===== config.mk =====
export PLATFORM = asap7
export DESIGN_NAME = gpio_port
export DESIGN_NICKNAME = d
export VERILOG_FILES = /design/src/rtl/gpio_pkg.sv /design/src/rtl/gpio_pin_filter.sv /design/src/rtl/gpio_port.sv
export SDC_FILE = /design/constraint.sdc
export NUM_CORES = 1
export LEC_CHECK = 0
export ABC_AREA = 1
export ABC_CLOCK_PERIOD_IN_PS = 210
export BUFFER_PORTS_ARGS = -buffer_cell BUFx2_ASAP7_75t_R
export CAP_MARGIN = 10
export CORE_MARGIN = 1
export CORE_UTILIZATION = 40
export CORNER = TC
export CTS_CLUSTER_DIAMETER = 20
export DETAILED_ROUTE_END_ITERATION = 12
export SETUP_SLACK_MARGIN = 20.0
export SLEW_MARGIN = 40
export SYNTH_ARGS = -nofsm -noshare
export SYNTH_HDL_FRONTEND = slang
export SYNTH_SLANG_ARGS = --single-unit

===== constraint.sdc =====
# times in ps, capacitances in fF
create_clock -name clk -period 210 [get_ports clk]
set_clock_uncertainty 5 [all_clocks]
set_input_delay 63 -clock clk [delete_from_list [all_inputs] [get_ports clk]]
set_output_delay 63 -clock clk [all_outputs]
set_load 0.5 [all_outputs]

===== src/rtl/gpio_pkg.sv =====
// Shared definitions for the multi-pin GPIO port: interrupt mode encodings,
// debounce counter sizing and the per-pin edge-mode decode.
package gpio_pkg;

    localparam logic [1:0] INT_OFF  = 2'b00;
    localparam logic [1:0] INT_RISE = 2'b01;
    localparam logic [1:0] INT_FALL = 2'b10;
    localparam logic [1:0] INT_ANY  = 2'b11;

    // Width of a counter that must hold the value 'cycles'; never below 1 bit.
    function automatic int dbc_cnt_width(input int cycles);
        return (cycles < 1) ? 1 : $clog2(cycles + 1);
    endfunction

    // True when an observed rise/fall matches the pin's interrupt mode.
    function automatic logic edge_hit(input logic [1:0] mode, input logic rise, input logic fall);
        logic hit;
        case (mode)
            INT_RISE: hit = rise;
            INT_FALL: hit = fall;
            INT_ANY:  hit = rise | fall;
            INT_OFF:  hit = 1'b0;
            default:  hit = 1'b0;
        endcase
        return hit;
    endfunction

endpackage


===== src/rtl/gpio_pin_filter.sv =====
// One pin's input path: a SYNC_STAGES flop synchroniser followed by a
// debounce filter that only accepts a level held for longer than
// DEBOUNCE_CYCLES synchronised samples (or passes straight through at 0).
module gpio_pin_filter
    import gpio_pkg::*;
#(
    parameter int SYNC_STAGES     = 2,
    parameter int DEBOUNCE_CYCLES = 4
) (
    input  logic clk,
    input  logic reset_n,
    input  logic pad_i,
    output logic stable_o
);

    logic [SYNC_STAGES-1:0] sync_q;
    logic                   synced;
    logic                   stable_q;

    // Shift the asynchronous pad level through the synchroniser chain.
    // NOTE: every sequential block uses non-blocking (<=) assignments so all
    // flops sample pre-edge values; blocking here would collapse the chain.
    always_ff @(posedge clk or negedge reset_n) begin
        if (!reset_n) begin
            sync_q <= '0;
        end else begin
            sync_q <= {sync_q[SYNC_STAGES-2:0], pad_i};
        end
    end

    assign synced = sync_q[SYNC_STAGES-1];

    if (DEBOUNCE_CYCLES == 0) begin : g_bypass
        // Without debounce the stable level is just the synchronised level.
        always_ff @(posedge clk or negedge reset_n) begin
            if (!reset_n) begin
                stable_q <= 1'b0;
            end else begin
                stable_q <= synced;
            end
        end
    end else begin : g_debounce
        localparam int             CW      = dbc_cnt_width(DEBOUNCE_CYCLES);
        localparam logic [CW-1:0]  CNT_MAX = CW'(DEBOUNCE_CYCLES);

        logic [CW-1:0] cnt_q;

        // Count consecutive differing samples; accept the new level once the
        // count has reached DEBOUNCE_CYCLES and the difference persists.
        always_ff @(posedge clk or negedge reset_n) begin
            if (!reset_n) begin
                stable_q <= 1'b0;
                cnt_q    <= '0;
            end else if (synced != stable_q) begin
                if (cnt_q == CNT_MAX) begin
                    stable_q <= synced;
                    cnt_q    <= '0;
                end else begin
                    cnt_q <= cnt_q + 1'b1;
                end
            end else begin
                cnt_q <= '0;
            end
        end
    end

    assign stable_o = stable_q;

endmodule


===== src/rtl/gpio_port.sv =====
// WIDTH-pin GPIO port: registered output/enable path to the pad tristates,
// filtered input path, and per-pin sticky edge interrupts aggregated to irq.
module gpio_port
    import gpio_pkg::*;
#(
    parameter int WIDTH           = 8,
    parameter int SYNC_STAGES     = 2,
    parameter int DEBOUNCE_CYCLES = 4
) (
    input  logic               clk,
    input  logic               reset_n,
    input  logic               enable_n,
    input  logic [WIDTH-1:0]   dir,
    input  logic [WIDTH-1:0]   data_out,
    input  logic [WIDTH-1:0]   irq_enable,
    input  logic [2*WIDTH-1:0] int_mode,
    input  logic [WIDTH-1:0]   irq_clear,
    input  logic [WIDTH-1:0]   pad_in,
    output logic [WIDTH-1:0]   pad_out,
    output logic [WIDTH-1:0]   pad_oe,
    output logic [WIDTH-1:0]   data_in,
    output logic [WIDTH-1:0]   irq_status,
    output logic               irq
);

    logic [WIDTH-1:0] stable;
    logic [WIDTH-1:0] prev_q;
    logic [WIDTH-1:0] dir_q;
    logic [WIDTH-1:0] pad_out_q;
    logic [WIDTH-1:0] pad_oe_q;
    logic [WIDTH-1:0] irq_status_q;
    logic [WIDTH-1:0] irq_status_d;
    logic [WIDTH-1:0] rise;
    logic [WIDTH-1:0] fall;
    logic [WIDTH-1:0] edge_gate;
    logic [WIDTH-1:0] qual;
    logic             en_q;

    for (genvar i = 0; i < WIDTH; i++) begin : g_pin
        gpio_pin_filter #(
            .SYNC_STAGES     (SYNC_STAGES),
            .DEBOUNCE_CYCLES (DEBOUNCE_CYCLES)
        ) u_filter (
            .clk      (clk),
            .reset_n  (reset_n),
            .pad_i    (pad_in[i]),
            .stable_o (stable[i])
        );
    end

    assign rise = stable & ~prev_q;
    assign fall = ~stable & prev_q;

    // An edge may only count on an input pin whose direction did not just
    // change, while enabled and not in the first cycle after re-enable.
    assign edge_gate = ~dir & ~(dir ^ dir_q) & {WIDTH{~enable_n & en_q}};

    // Decode each pin's qualifying edge from its interrupt mode.
    // NOTE: qual gets a full default before the loop so no path leaves it
    // unassigned, which would otherwise infer a latch.
    always_comb begin
        qual = '0;
        for (int i = 0; i < WIDTH; i++) begin
            qual[i] = edge_gate[i] & edge_hit(int_mode[2*i +: 2], rise[i], fall[i]);
        end
    end

    // Set beats clear on the same bit; disabling the port wipes all flags.
    assign irq_status_d = enable_n ? '0 : ((irq_status_q & ~irq_clear) | qual);

    // Register outputs, edge history, direction copy, enable history and status.
    always_ff @(posedge clk or negedge reset_n) begin
        if (!reset_n) begin
            pad_out_q    <= '0;
            pad_oe_q     <= '0;
            prev_q       <= '0;
            dir_q        <= '0;
            en_q         <= 1'b0;
            irq_status_q <= '0;
        end else begin
            pad_out_q    <= data_out;
            pad_oe_q     <= dir & {WIDTH{~enable_n}};
            prev_q       <= stable;
            dir_q        <= dir;
            en_q         <= ~enable_n;
            irq_status_q <= irq_status_d;
        end
    end

    assign pad_out    = pad_out_q;
    assign pad_oe     = pad_oe_q;
    assign data_in    = enable_n ? '0 : stable;
    assign irq_status = irq_status_q;
    assign irq        = |(irq_status_q & irq_enable);

endmodule


===== asap7_excerpts/config.mk =====
# Some lines of asap7/config.mk
# The design's config.mk overrides what is set with ?=.
export DONT_USE_CELLS          = *x1p*_ASAP7* *xp*_ASAP7*
export DONT_USE_CELLS          += SDF* ICG*
export IO_PLACER_H             ?= M4
export IO_PLACER_V             ?= M5
export MIN_ROUTING_LAYER       ?= M2
export MIN_CLK_ROUTING_LAYER   ?= M4
export MAX_ROUTING_LAYER       ?= M7

===== asap7_excerpts/tech.lef =====
# Some lines of asap7/lef/asap7_tech_1x_201209.lef
LAYER M2
  TYPE ROUTING ;
  DIRECTION HORIZONTAL ;
  WIDTH 0.018 ;
  PITCH 0.045 0.036 ;
END M2
LAYER M3
  TYPE ROUTING ;
  DIRECTION VERTICAL ;
  PITCH 0.036 ;
  WIDTH 0.018 ;
END M3
LAYER M4
  TYPE ROUTING ;
  DIRECTION HORIZONTAL ;
  PITCH 0.048 ;
  WIDTH 0.024 ;
END M4
LAYER M5
  TYPE ROUTING ;
  DIRECTION VERTICAL ;
  PITCH 0.048 ;
  WIDTH 0.024 ;
END M5
LAYER M6
  TYPE ROUTING ;
  DIRECTION HORIZONTAL ;
  PITCH 0.064 ;
  WIDTH 0.032 ;
END M6
LAYER M7
  TYPE ROUTING ;
  DIRECTION VERTICAL ;
  PITCH 0.064 ;
  WIDTH 0.032 ;
  TYPE ROUTING ;
  DIRECTION VERTICAL ;
END M7
# Some lines of asap7/lef/asap7sc7p5t_28_R_1x_220121a.lef
SITE asap7sc7p5t
  CLASS CORE ;
  SIZE 0.054 BY 0.270 ;
END asap7sc7p5t

===== asap7_excerpts/setRC.tcl =====
# Some lines of asap7/setRC.tcl
# Resistance in kohm and capacitance in fF, per um of wire. Final timing uses extracted values instead.
set_layer_rc -layer M2 -resistance 4.62311E-02 -capacitance 1.84542E-01
set_layer_rc -layer M3 -resistance 3.63251E-02 -capacitance 1.53955E-01
set_layer_rc -layer M4 -resistance 2.03083E-02 -capacitance 1.89434E-01
set_layer_rc -layer M5 -resistance 1.93005E-02 -capacitance 1.71593E-01
set_layer_rc -layer M6 -resistance 1.18619E-02 -capacitance 1.76146E-01
set_layer_rc -layer M7 -resistance 1.25311E-02 -capacitance 1.47030E-01
set_wire_rc -signal -resistance 3.23151E-02 -capacitance 1.73323E-01
set_wire_rc -clock -resistance 5.13971E-02 -capacitance 1.44549E-01

===== asap7_excerpts/cells.lib =====
/* Excerpt of the cell library that the flow read, with its values unchanged. It holds, for a
   selection of cell families, the type with the most total area after synthesis of run 1. It also
   covers part of the worst setup path after synthesis of run 1. Some of that path's arcs have their
   delay table, in full. All files have the units and conditions of the first. Other cells,
   attributes and tables are omitted. */
/* asap7/lib/NLDM/asap7sc7p5t_INVBUF_RVT_TT_nldm_220122.lib.gz */
library (asap7sc7p5t_INVBUF_RVT_TT_nldm_211120) {
  delay_model : table_lookup;
  capacitive_load_unit (1,ff);
  leakage_power_unit : "1pW";
  time_unit : "1ps";
  voltage_unit : "1V";
  input_threshold_pct_fall : 50;
  input_threshold_pct_rise : 50;
  nom_temperature : 25;
  nom_voltage : 0.7;
  output_threshold_pct_fall : 50;
  output_threshold_pct_rise : 50;
  slew_lower_threshold_pct_fall : 10;
  slew_lower_threshold_pct_rise : 10;
  slew_upper_threshold_pct_fall : 90;
  slew_upper_threshold_pct_rise : 90;
  operating_conditions (PVT_0P7V_25C) {
    process : 1;
    temperature : 25;
    voltage : 0.7;
  }
  lu_table_template (delay_template_7x7_x1) {
    variable_1 : input_net_transition;
    variable_2 : total_output_net_capacitance;
  }
  cell (BUFx2_ASAP7_75t_R) {
    area : 0.0729;
    pin (Y) {
      direction : output;
      function : "A";
      timing () {
        related_pin : "A";
        timing_sense : positive_unate;
        timing_type : combinational;
        cell_rise (delay_template_7x7_x1) {
          index_1 ("5, 10, 20, 40, 80, 160, 320");
          index_2 ("1.44, 2.88, 5.76, 11.52, 23.04, 46.08, 92.16");
          values ( \
            "17.1391, 20.4947, 26.5415, 38.1179, 60.9729, 106.576, 197.685", \
            "18.9382, 22.2233, 28.3809, 39.8884, 62.7182, 108.327, 199.436", \
            "22.2077, 25.515, 31.5351, 43.0399, 65.9169, 111.526, 202.637", \
            "27.6291, 31.04, 37.1229, 48.6769, 71.4952, 117.088, 208.215", \
            "34.9755, 38.488, 44.615, 56.2311, 79.1033, 124.755, 215.846", \
            "44.65, 48.4698, 54.6971, 66.3408, 89.2373, 135.164, 226.117", \
            "56.8816, 61.3067, 67.9985, 79.7046, 102.412, 148.057, 239.265" \
          );
        }
      }
    }
    pin (A) {
      direction : input;
      capacitance : 0.534279;
      rise_capacitance : 0.534279;
      fall_capacitance : 0.53423;
    }
  }
  cell (INVx1_ASAP7_75t_R) {
    area : 0.04374;
    leakage_power () {
      value : 51.1588;
    }
    pin (Y) {
      direction : output;
      function : "!A";
    }
    pin (A) {
      direction : input;
      capacitance : 0.619928;
      rise_capacitance : 0.619928;
      fall_capacitance : 0.619647;
    }
  }
}
/* asap7/lib/NLDM/asap7sc7p5t_SEQ_RVT_TT_nldm_220123.lib */
library (asap7sc7p5t_SEQ_RVT_TT_nldm_220123) {
  cell (DFFASRHQNx1_ASAP7_75t_R) {
    area : 0.37908;
    leakage_power () {
      value : 288.555;
    }
    pin (QN) {
      direction : output;
      function : "IQN";
    }
    pin (CLK) {
      direction : input;
      capacitance : 0.462899;
      rise_capacitance : 0.462899;
      fall_capacitance : 0.461096;
    }
    pin (D) {
      direction : input;
      capacitance : 0.561679;
      rise_capacitance : 0.561679;
      fall_capacitance : 0.558755;
    }
    pin (RESETN) {
      direction : input;
      capacitance : 0.73979;
      rise_capacitance : 0.73979;
      fall_capacitance : 0.737324;
    }
    pin (SETN) {
      direction : input;
      capacitance : 1.07945;
      rise_capacitance : 1.07724;
      fall_capacitance : 1.07945;
    }
    ff (IQN,IQNN) {
      clear : "!SETN";
      clocked_on : "CLK";
      next_state : "!D";
      preset : "!RESETN";
    }
  }
}
/* asap7/lib/NLDM/asap7sc7p5t_SIMPLE_RVT_TT_nldm_211120.lib.gz */
library (asap7sc7p5t_SIMPLE_RVT_TT_nldm_211120) {
  lu_table_template (delay_template_7x7_x1) {
    variable_1 : input_net_transition;
    variable_2 : total_output_net_capacitance;
  }
  cell (NAND2x1_ASAP7_75t_R) {
    area : 0.08748;
    leakage_power () {
      value : 91.2355;
    }
    pin (Y) {
      direction : output;
      function : "(!A) + (!B)";
    }
    pin (A) {
      direction : input;
      capacitance : 0.990183;
      rise_capacitance : 0.990183;
      fall_capacitance : 0.953971;
    }
    pin (B) {
      direction : input;
      capacitance : 0.990331;
      rise_capacitance : 0.988843;
      fall_capacitance : 0.990331;
    }
  }
  cell (NOR2x1_ASAP7_75t_R) {
    area : 0.08748;
    leakage_power () {
      value : 82.0628;
    }
    pin (Y) {
      direction : output;
      function : "(!A * !B)";
      timing () {
        related_pin : "A";
        timing_sense : negative_unate;
        timing_type : combinational;
        cell_fall (delay_template_7x7_x1) {
          index_1 ("5, 10, 20, 40, 80, 160, 320");
          index_2 ("0.72, 1.44, 2.88, 5.76, 11.52, 23.04, 46.08");
          values ( \
            "8.83461, 11.2902, 16.0554, 25.5098, 44.2262, 81.657, 156.35", \
            "10.4794, 12.9493, 17.715, 27.2421, 45.9406, 83.2895, 157.99", \
            "13.661, 16.4268, 21.2972, 30.6636, 49.3392, 86.7716, 161.498", \
            "18.1092, 21.9899, 28.065, 37.7846, 56.781, 93.8669, 168.34", \
            "24.4864, 29.4085, 37.7984, 50.833, 71.2877, 108.57, 182.611", \
            "33.0952, 39.8485, 51.2644, 69.1063, 96.1583, 137.733, 211.773", \
            "45.3213, 54.3711, 69.6452, 93.8672, 130.264, 186.34, 269.013" \
          );
        }
      }
    }
    pin (A) {
      direction : input;
      capacitance : 1.00136;
      rise_capacitance : 0.963743;
      fall_capacitance : 1.00136;
    }
    pin (B) {
      direction : input;
      capacitance : 1.01718;
      rise_capacitance : 1.01718;
      fall_capacitance : 1.01471;
    }
  }
  cell (XNOR2x2_ASAP7_75t_R) {
    area : 0.16038;
    leakage_power () {
      value : 236.537;
    }
    pin (Y) {
      direction : output;
      function : "(A * B) + (!A * !B)";
    }
    pin (A) {
      direction : input;
      capacitance : 0.972655;
      rise_capacitance : 0.968393;
      fall_capacitance : 0.972655;
    }
    pin (B) {
      direction : input;
      capacitance : 0.940348;
      rise_capacitance : 0.940348;
      fall_capacitance : 0.83577;
    }
  }
}

Cells and area after synthesis of run 1, for the excerpt's cell types:

Cells by type
* DFFASRHQNx1: number 89, area of all instances 33.738 sq um
* NOR2x1: number 48, area of all instances 4.199 sq um
* INVx1: number 68, area of all instances 2.974 sq um
* XNOR2x2: number 15, area of all instances 2.406 sq um
* NAND2x1: number 25, area of all instances 2.187 sq um
* BUFx2: number 2, area of all instances 0.146 sq um
* types not in the excerpt (19): number 83, area of all instances 10.600 sq um
* total: number 330, area of all instances 56.250 sq um

Cell delays on the worst setup path before layout of run 1:

Ideal clock, no wire load.

* path kind: input-to-output
* input arrival: 63.0 ps

Arcs
* BUFx6f: arc A -> Y, edge in and out rise -> rise, input transition 0.0 ps, output load 6.90 fF, cell delay 16.2 ps
* BUFx2: arc A -> Y, edge in and out rise -> rise, input transition 14.4 ps, output load 9.96 fF, cell delay 38.2 ps
* NOR2x1: arc A -> Y, edge in and out rise -> fall, input transition 47.0 ps, output load 0.50 fF, cell delay 18.0 ps

* arrival time: 135.4 ps
* data required time: 142.0 ps
* setup slack: 6.6 ps

==> results of run 1 <==
## worst reg2reg max path: stages (launching register included)
cell and delay, ps:
DFFASRHQNx1 66, BUFx3 22, BUFx3 19, XNOR2x2 41
AOI211x1 16
## routing by layer
| metal | GRT usage | up-vias | wire [µm] |
|---|---|---|---|
| M1 | - | 1371 | - |
| M2 | 0.144 | 1878 | 388 |
| M3 | 0.124 | 177 | 461 |
| M4 | 0.0291 | 44 | 97 |
| M5 | 0.0345 | 0 | 46 |
| M6 | 0 | 0 | 0 |
| M7 | 0 | - | 0 |
## final timing paths
check,startpoint,cells after the start,end
worst max-delay path,irq_status[5],5,irq
worst min-delay path,data_out[2],2,pad_out[2]
worst max register to register,g_pin[7].u_filter.stable_o,4,g_pin[7].u_filter.g_debounce.cnt_q[2]
worst min register to register,g_pin[6].u_filter.sync_q[0],1,g_pin[6].u_filter.sync_q[1]
max in group asynchronous,reset_n,3,g_pin[5].u_filter.sync_q[0]
min in group asynchronous,reset_n,3,dir_q[4]
## placed cells by master, fill, tap and decap left out, types with 4 or more instances in the layout
| master | n |
|---|---|
| OA21x2 | 8 |
| NOR2x2 | 8 |
| XNOR2x2 | 15 |
| NOR3x1 | 8 |
| BUFx3 | 51 |
| OAI21x1 | 9 |
| AOI21x1 | 8 |
| INVx2 | 4 |
| TIEHIx1 | 89 |
| NAND3x1 | 7 |
| NAND2x1 | 25 |
| INVx1 | 64 |
| OR2x2 | 8 |
| BUFx2 | 84 |
| AOI211x1 | 7 |
| NOR2x1 | 48 |
| BUFx4 | 9 |
| AO21x1 | 7 |
| DFFASRHQNx1 | 89 |
## metrics by stage
| step | cell area, µm² | util | instances | TNS (ps) | power (mW) |
|---|---|---|---|---|---|
| after floorplan | 60.2 | - | 418 | 0 | 0.987 |
| after global placement | 70.0 | 0.510 | 602 | -23.7 | 1.07 |
| after detailed placement | 70.0 | 0.510 | 602 | -46.1 | 1.08 |
| after CTS | 74.9 | 0.546 | 651 | -761 | 1.43 |
| after global routing | 75.3 | 0.548 | 655 | -968 | 1.49 |
| final | 75.3 | 0.548 | 655 | -651 | 1.44 |
## logic make-up after synthesis
logic type / count (synthesis) / synth area share
and+or+nand+nor: 109 / 0.199
buffers and inverters: 72 / 0.0627
DFF: 89 / 0.600
AOI/OAI and AO/OA: 43 / 0.0923
xor gates and xnor gates: 16 / 0.0456
other: 1 / 0.000778
## timing repair
action / in CTS / in global routing
hold buffers: 26 / 1
setup endpoints to repair: 33 / 33
pin swaps: 7 / 5
endpoints found under the hold margin: 30 / 1
cloned: 0 / 0
resized for setup: 36 / 2
setup buffers: 7 / 3
## sequential cells by signal, summed over array words and instances (netlist names)
register / cells
g_pin.u_filter.g_debounce.cnt_q: 24
en_q: 1
g_pin.u_filter.sync_q: 16
pad_out: 8
pad_oe: 8
prev_q: 8
dir_q: 8
g_pin.u_filter.stable_o: 8
irq_status: 8
## layout make-up
class                      instances  area [µm²]
fill                             709        62.0
sequential                        89        33.7
multi-input combinational        168        19.0
timing repair buffer             139        11.2
tie                               89        3.89
inverter                          68        3.03
tap                               86        2.51
clock buffer                      13        1.68
clock inverter                     3       0.233
## power breakdown
part           leakage [nW]  internal [mW]  switching, mW
Sequential             14.7          0.535         0.0965
Combinational          30.3          0.239          0.241
Clock                  2.42          0.155          0.170
==> qor.yml, run 1 <==
die-area_um2: 192
fin_ws_ps: -73.6
power_density_nw_per_um2: 19100
drt-initial-drc-count: 77
cp-start-kind: "flop"
violations: "setup timing"
rows: 43
gr-total-overflow: 0
syn_to_final_growth_pct: 33.8
insertion_delay_ps: 65
grt_pass1_wl_mm: 1.62
reg2reg_slack_ps: 25
clk_pin_slew_worst_paths_ps: 27
min_period_over_period: 1.35
cp_slowest_cell: "DFFASRHQNx1"
grt_setup_unrepaired: "yes"
pre_cts_slack_ps: -7.32
core_area_um2: 137
cts_buffers: 9
status: "finished with violations"
max_cap_violations: 0
drc: 0
tritoncts: "done"
routabilityCongestion: 0.556
cp_max_fo: 2
vias: 3470
max_stage_delay_ps: 65
synth_seq_cells: 89
layout_min_cycle_time_ps: 284
synth_top_cell_by_area: "DFFASRHQNx1"
ys_top_cells_by_count: "DFFASRHQNx1 (89), INVx1 (68), NOR2x1 (48)"
synthesis.area_um2: 56.3
synth_top_area_share: 0.600
synth_flop_cell: "DFFASRHQNx1"
routed_via_density: 5.30
synthCells: 330
die_h_um: 13.9
worstMarginPinSlew_ps: 52.5
netlist_top_cells_area: "DFFASRHQNx1 (60%), NOR2x1 (7.5%), INVx1 (5.3%)"
ant_nets: 0
synth_area_per_cell_um2: 0.170
dp_hpwl_um: 754
seq_area_frac_synth: 0.600
worstSetupPathType: "flop to output pin"
critical_path.cell_chain: "INVx1 -> AO22x2 -> NOR2x1 -> NAND2x1 -> BUFx3"
h-tree-depth: 3
yosysWarnings: 1
setup_viol: 33
clockBufferDepth: 2
ys_types: 25
crit_arrival_ps: 216
critical_path_buf_inv_count: 2
chipWidth_um: 13.9
grt_pass1_vias: 3410
endpoint_kind: "output pin"
cts_sinks: 89
ir_drop_v: 0.00654
track_usage: 0.0666
io_pins: 92
nNetsFinal: 623
start_util: 0.410
drive_gt1_frac: 0.355
final_max_slew_viol_count: 0
dr.pass1.iters: 2
portBuffers: 91
cts_root_buffer: "BUFx4"
async_reset_ff_frac: 1.00
max_freq_ghz: 3.53
cpLargestDelayFamily: "flip-flops"
whs_ps: 5.79
grt_max_degree: 38
yosysMostFrequentCell: "DFFASRHQNx1"
worstPathRequired_ps: 142
hold_viol: 0
post_drt_wl_per_cell_um: 1.52
slew_headroom: 0.836
num_antenna_cells: 0
leakage_nw: 47.5
routed_wl_um: 993
worstHoldPathType: "input pin to flop"
(Power assumes the default switching activity.)
==> inputs of run 2 (changes only) <==
ABC_AREA = not set   (was 1)
==> run 2 against run 1 <==
  * The run still ends with setup timing unresolved
  * Core utilization is 1.4 points higher
  * Routed wire length is 2.6% higher
  * Sequential cell count stayed put
  * Hold slack better by 0.84 ps
  * Non-clock buffer count is 9 higher
  * Via count is 5.6% higher
  * Fmax is 1.8% lower
  * Die area is 3.9% lower
  * Critical path depth is 1 lower
  * Area after synthesis is 4.5% lower
  * Critical path type unchanged
  * Combinational power is 26% higher
==> qor.yml, run 2 <==
layout_min_cycle_time_ps: 289  # was 284 ps
endpoint_kind: "output pin"  # unchanged
cts_sinks: 89  # unchanged
ant_nets: 0  # unchanged
clockBufferDepth: 2  # unchanged
ir_drop_v: 0.00651  # was 0.00654 V
nFillCells: 682  # was 709
dp_hpwl_um: 747  # was 754 µm
final_max_slew_viol_count: 0  # unchanged
setup_viol: 33  # unchanged
max_stage_delay_ps: 62  # was 65 ps
tritoncts: "done"  # unchanged
layout_common_cells: "DFFASRHQNx1 (89), TIEHIx1 (89), BUFx2 (83)"  # was DFFASRHQNx1 (89), TIEHIx1 (89), BUFx2 (84)
dr.pass1.iters: 3  # was 2
vias: 3664  # was 3470
reg_top3: "g_pin.u_filter.g_debounce.cnt_q (24), g_pin.u_filter.sync_q (16)"  # unchanged
post-route-util: 0.562  # was 0.548
synth_top_area_share: 0.628  # was 0.600
num_antenna_cells: 0  # unchanged
cp_max_fo: 3  # was 2
largest_reg_flops: 24  # unchanged
h-tree-depth: 3  # unchanged
status: "finished with violations"  # unchanged
synthesis.area_um2: 53.7  # was 56.3 µm²
violations: "setup timing"  # unchanged
power_density_nw_per_um2: 21400  # was 19100 nW/µm²
worstHoldPathType: "input pin to flop"  # unchanged
drt-initial-drc-count: 59  # was 77
routabilityCongestion: 0.552  # was 0.556
track_usage: 0.0714  # was 0.0666
yosysWarnings: 1  # unchanged
finalPower_mw: 1.58  # was 1.44 mW
synth_flop_cell: "DFFASRHQNx1"  # unchanged
die-area_um2: 185  # was 192 µm²
gr-total-overflow: 0  # unchanged
start_util: 0.410  # about the same
nNetsFinal: 621  # was 623
clk_pin_slew_worst_paths_ps: 27  # about the same
worstPathRequired_ps: 142  # about the same
ys_top_cells_by_count: "DFFASRHQNx1 (89), INVx1 (82), AO21x1 (24), XOR2x2 (24), AND2x2 (18)"  # was DFFASRHQNx1 (89), INVx1 (68), NOR2x1 (48)
drive_gt1_frac: 0.418  # was 0.355
grt_pass1_vias: 3638  # was 3410
crit_arrival_ps: 221  # was 216 ps
fin_ws_ps: -78.7  # was -73.6 ps
worstMarginPinSlew_ps: 96.2  # was 52.5 ps
cp_slowest_cell: "DFFASRHQNx1"  # unchanged
drc: 0  # unchanged
synth_top_cell_by_area: "DFFASRHQNx1"  # unchanged
chipWidth_um: 13.6  # was 13.9 µm
slew_headroom: 0.699  # was 0.836
seq_area_frac_synth: 0.628  # was 0.600
ys_types: 20  # was 25
max_freq_ghz: 3.46  # was 3.53 GHz
max_cap_violations: 0  # unchanged
core_area_um2: 131  # was 137 µm²
async_reset_ff_frac: 1.00  # unchanged
cts_root_buffer: "BUFx4"  # unchanged
routed_wl_mm: 1.02  # was 993 µm
worstSetupPathType: "flop to output pin"  # unchanged
cts_buffers: 9  # unchanged
grt_pass1_wl_mm: 1.65  # was 1.62 mm
insertion_delay_ps: 66  # was 65 ps
synthCells: 318  # was 330
hold_viol: 0  # unchanged
min_period_over_period: 1.37  # was 1.35
leakage_nw: 49.1  # was 47.5 nW
netlist_top_cells_area: "DFFASRHQNx1 (63%), XOR2x2 (7.2%), INVx1 (6.7%)"  # was DFFASRHQNx1 (60%), NOR2x1 (7.5%), INVx1 (5.3%)
yosysMostFrequentCell: "DFFASRHQNx1"  # unchanged
synth_area_per_cell_um2: 0.169  # was 0.170 µm²
grt_setup_unrepaired: "yes"  # unchanged
syn_to_final_growth_pct: 37.1  # was 33.8%
largest-register: "g_pin.u_filter.g_debounce.cnt_q"  # unchanged
critical_path.cell_chain: "INVx2 -> AO22x1 -> OR4x1 -> BUFx3"  # was INVx1 -> AO22x2 -> NOR2x1 -> NAND2x1 -> BUFx3
synth_seq_cells: 89  # unchanged
post_drt_wl_per_cell_um: 1.57  # was 1.52 µm
die_h_um: 13.6  # was 13.9 µm
cp-start-kind: "flop"  # unchanged
portBuffers: 91  # unchanged
io_pins: 92  # unchanged
rows: 42  # was 43
grt_max_degree: 61  # was 38
routed_via_density: 5.63  # was 5.30
-- run 2: stage by stage --
step           worst slack [ps]  cell area, µm²  cells  hold slack (ps)  TNS [ps]
2_1_floorplan              18.4            57.5    406             36.8         0
3_3_place_gp              -21.1            67.5    590             41.8      -101
3_5_place_dp              -21.5            67.5    590             42.0     -96.4
4_1_cts                   -82.4            72.7    642             2.97      -777
5_1_grt                   -89.0            73.6    651            0.515      -996
6_report                  -78.7            73.6    651             6.62      -682
-- run 2: layout make-up --
| cell class | instances | area (µm²) | share of cell area |
|---|---|---|---|
| clock buffer | 11 | 1.27 | 0.0172 |
| clock inverter | 5 | 0.467 | 0.00634 |
| inverter | 83 | 3.73 | 0.0507 |
| multi-input combinational | 142 | 15.7 | 0.213 |
| sequential | 89 | 33.7 | 0.458 |
| tap | 84 | 2.45 | 0.0333 |
| tie | 89 | 3.89 | 0.0529 |
| timing repair buffer | 148 | 12.4 | 0.168 |
-- run 2: critical path, delay by kind of cell (launching register included) --
family / cells / cell delay [ps]
buffers and inverters: 2 / 31
AND/OR/NAND/NOR: 1 / 37
flip-flops: 1 / 62
AO/OA/AOI/OAI: 1 / 26
-- run 2: cell families (layout without fill, tap and decap cells) --
group                     after synthesis  in the layout  share of synthesized area
DFF                                    89             89                      0.628
buffers and inverters                  86            247                     0.0785
AOI/OAI and AO/OA                      60             60                      0.121
and+or+nand+nor                        58             58                     0.0996
xor gates and xnor gates               24             24                     0.0717
other                                   1             89                   0.000815
-- run 2: worst paths after layout --
check                      cells past startpoint  slack, ps                   startpoint                                     to
min in group asynchronous                      3         15                      reset_n             g_pin[2].u_filter.stable_o
hold reg to reg                                1         39  g_pin[1].u_filter.sync_q[0]            g_pin[1].u_filter.sync_q[1]
hold / removal                                 2          7                  data_out[4]                             pad_out[4]
max in group asynchronous                      3        136                      reset_n  g_pin[4].u_filter.g_debounce.cnt_q[2]
setup / recovery                               4        -79                irq_status[5]                                    irq
setup reg to reg                               5         14   g_pin[0].u_filter.stable_o                          irq_status[0]
-- run 2: routing by layer --
metal / vias up / track usage / wire length (µm) / share of wire
M1: 1407 / - / - / -
M2: 2018 / 0.156 / 398 / 0.39
M3: 196 / 0.134 / 470 / 0.46
M4: 43 / 0.0327 / 107 / 0.11
M5: 0 / 0.0324 / 41 / 0.040
M6: 0 / 0 / 0 / 0
M7: - / 0 / 0 / 0
-- run 2: repair_timing --
action                     in CTS  in global routing
setup buffers                  11                  8
pin swaps                      10                 13
hold endpoints to repair       26                  1
setup endpoints to repair      33                 40
hold buffers                   25                  1
gates resized for setup        37                  6
-- run 2: power breakdown --
group / total [mW] / switching, mW / leakage (nW) / internal [mW]
clock: 0.300 / 0.178 / 2.11 / 0.122
combinational: 0.605 / 0.230 / 31.9 / 0.375
sequential: 0.672 / 0.105 / 15.1 / 0.568
==> inputs of run 3 (changes only) <==
CORE_MARGIN = 0.5   (was 1)
RECOVER_POWER = 25   (was not set)
==> run 3 against run 2 <==
  * Critical path depth unchanged
  * The run still ends with setup timing unresolved
  * Total power down 0.55%
  * Core utilization up 0.11 points
==> qor.yml, run 3 (synthesized netlist as in run 2, its figures left out) <==
grt_pass1_vias: 3538  # was 3638
switching_share: 0.326  # was 0.325
combPwrFrac: 0.378  # was 0.384
final_area_um2: 73.4  # was 73.6 µm²
routed_via_density: 5.64  # was 5.63
stdcell_count: 653  # was 651
final_max_slew_viol_count: 0  # unchanged
num_antenna_cells: 0  # unchanged
whs_ps: 6.55  # was 6.62 ps
pwr-share-clk: 0.193  # was 0.190
leakage_nw: 48.6  # was 49.1 nW
min_period_over_period: 1.38  # was 1.37
routed_wl_um: 995  # was 1.02 mm
cts_sinks: 89  # unchanged
tritoncts: "done"  # unchanged
nNetsFinal: 623  # was 621
worstMarginPinSlew_ps: 95.2  # was 96.2 ps
p_sw_mw: 0.512  # about the same
hold_viol: 0  # unchanged
cp_max_fo: 3  # unchanged
track_usage: 0.0812  # was 0.0714
grt_max_degree: 31  # was 61
grt.busiest_layer: "M2"  # unchanged
syn_to_final_growth_pct: 36.7  # was 37.1%
post_drt_wl_per_cell_um: 1.52  # was 1.57 µm
grt_util_m4: 0.0313  # was 0.0327
endpoint_kind: "output pin"  # unchanged
clk_pin_slew_worst_paths_ps: 27  # about the same
rows: 42  # unchanged
grt_pass1_wl_mm: 1.64  # was 1.65 mm
clockBufferDepth: 2  # unchanged
cts_buffers: 9  # unchanged
largest_reg_flops: 24  # unchanged
seq_power_share: 0.429  # was 0.426
crit_arrival_ps: 222  # was 221 ps
status: "finished with violations"  # unchanged
grt_setup_unrepaired: "yes"  # unchanged
io_pins: 92  # unchanged
drt-initial-drc-count: 72  # was 59
max_cap_violations: 0  # unchanged
dp_hpwl_um: 729  # was 747 µm
core_area_um2: 130  # was 131 µm²
drive_gt1_frac: 0.417  # was 0.418
p_int_mw: 1.06  # was 1.07 mW
slew_headroom: 0.702  # was 0.699
power_density_nw_per_um2: 21400  # about the same
layout_common_cells: "DFFASRHQNx1 (89), TIEHIx1 (89), BUFx2 (88)"  # was DFFASRHQNx1 (89), TIEHIx1 (89), BUFx2 (83)
globalRoutem2Util: 0.175  # was 0.156
cp-start-kind: "flop"  # unchanged
portBuffers: 91  # unchanged
ir_drop_v: 0.00671  # was 0.00651 V
gr-total-overflow: 0  # unchanged
layout_min_cycle_time_ps: 290  # was 289 ps
chipWidth_um: 12.6  # was 13.6 µm
vias: 3686  # was 3664
max_freq_ghz: 3.44  # was 3.46 GHz
reg_top3: "g_pin.u_filter.g_debounce.cnt_q (24), g_pin.u_filter.sync_q (16)"  # unchanged
cts_root_buffer: "BUFx4"  # unchanged
violations: "setup timing"  # unchanged
ant_nets: 0  # unchanged
worstHoldPathType: "input pin to flop"  # unchanged
worstPathRequired_ps: 142  # about the same
worstSetupPathType: "flop to output pin"  # unchanged
routabilityCongestion: 0.576  # was 0.552
drc: 0  # unchanged
placed_area_um2: 67.5  # about the same
insertion_delay_ps: 66  # about the same
place_inst: 590  # unchanged
fin_ws_ps: -80.4  # was -78.7 ps
largest-register: "g_pin.u_filter.g_debounce.cnt_q"  # unchanged
grt_util_m3: 0.160  # was 0.134
setup_viol: 33  # unchanged
pre_cts_slack_ps: -18.0  # was -21.5 ps
setup_tns_ps: -683  # was -682 ps
die_h_um: 12.6  # was 13.6 µm
dr.pass1.iters: 3  # unchanged
start_util: 0.412  # was 0.410
die-area_um2: 158  # was 185 µm²
h-tree-depth: 3  # unchanged
nFillCells: 735  # was 682
## run 3: cell count changes in the layout (fill, tap and decap cells not counted), sizes merged
cell,delta
BUF,+2
## run 3: worst paths after layout
path	from	to	slack (ps)	cells past startpoint
min reg2reg	g_pin[3].u_filter.sync_q[0]	g_pin[3].u_filter.sync_q[1]	39	1
max in group asynchronous	reset_n	prev_q[5]	73	4
max	irq_status[6]	irq	-80	4
max reg2reg	g_pin[3].u_filter.stable_o	irq_status[3]	13	5
min	data_out[4]	pad_out[4]	7	2
min in group asynchronous	reset_n	g_pin[2].u_filter.g_debounce.cnt_q[0]	27	3
## run 3: critical path, cell delays in order, from the launching register on
cell	delay (ps)
DFFASRHQNx1	63
INVx2	12
AO22x1	26
OR4x1	37
BUFx3	18
## run 3: through the flow
step           power [mW]  utilization
3_3_place_gp         1.19        0.517
5_1_grt              1.63        0.563
3_5_place_dp         1.21        0.517
2_1_floorplan        1.10            -
4_1_cts              1.56        0.557
6_report             1.57        0.563
## run 3: power by group through the flow
stage / combinational [mW] / sequential, mW / clock (mW)
final: 0.593 / 0.674 / 0.303
after global routing: 0.625 / 0.683 / 0.326
after CTS: 0.573 / 0.674 / 0.309
after detailed placement: 0.494 / 0.713 / 0
after global placement: 0.485 / 0.710 / 0
after floorplan: 0.407 / 0.695 / 0
## run 3: repair_timing
action	in CTS	in global routing
hold buffers	25	3
pin swaps	14	16
setup endpoints to repair	33	40
setup buffers	12	7
resized for setup	36	2
hold endpoints to repair	38	4
## run 3: layout make-up
type	count	area, µm²	share of cell area
repair buffers	150	12.2	0.166
multi-input cells	142	15.7	0.214
tie cells	89	3.89	0.0530
well taps	84	2.45	0.0334
clock inverters	5	0.452	0.00616
clock buffers	11	1.30	0.0177
inverters	83	3.70	0.0504
flip-flops and latches	89	33.7	0.459
## run 3: layer usage
metal	vias up	routed length, µm
M6	0	0
M4	48	82
M5	0	38
M3	192	494
M2	2035	380
M7	-	0
M1	1411	-
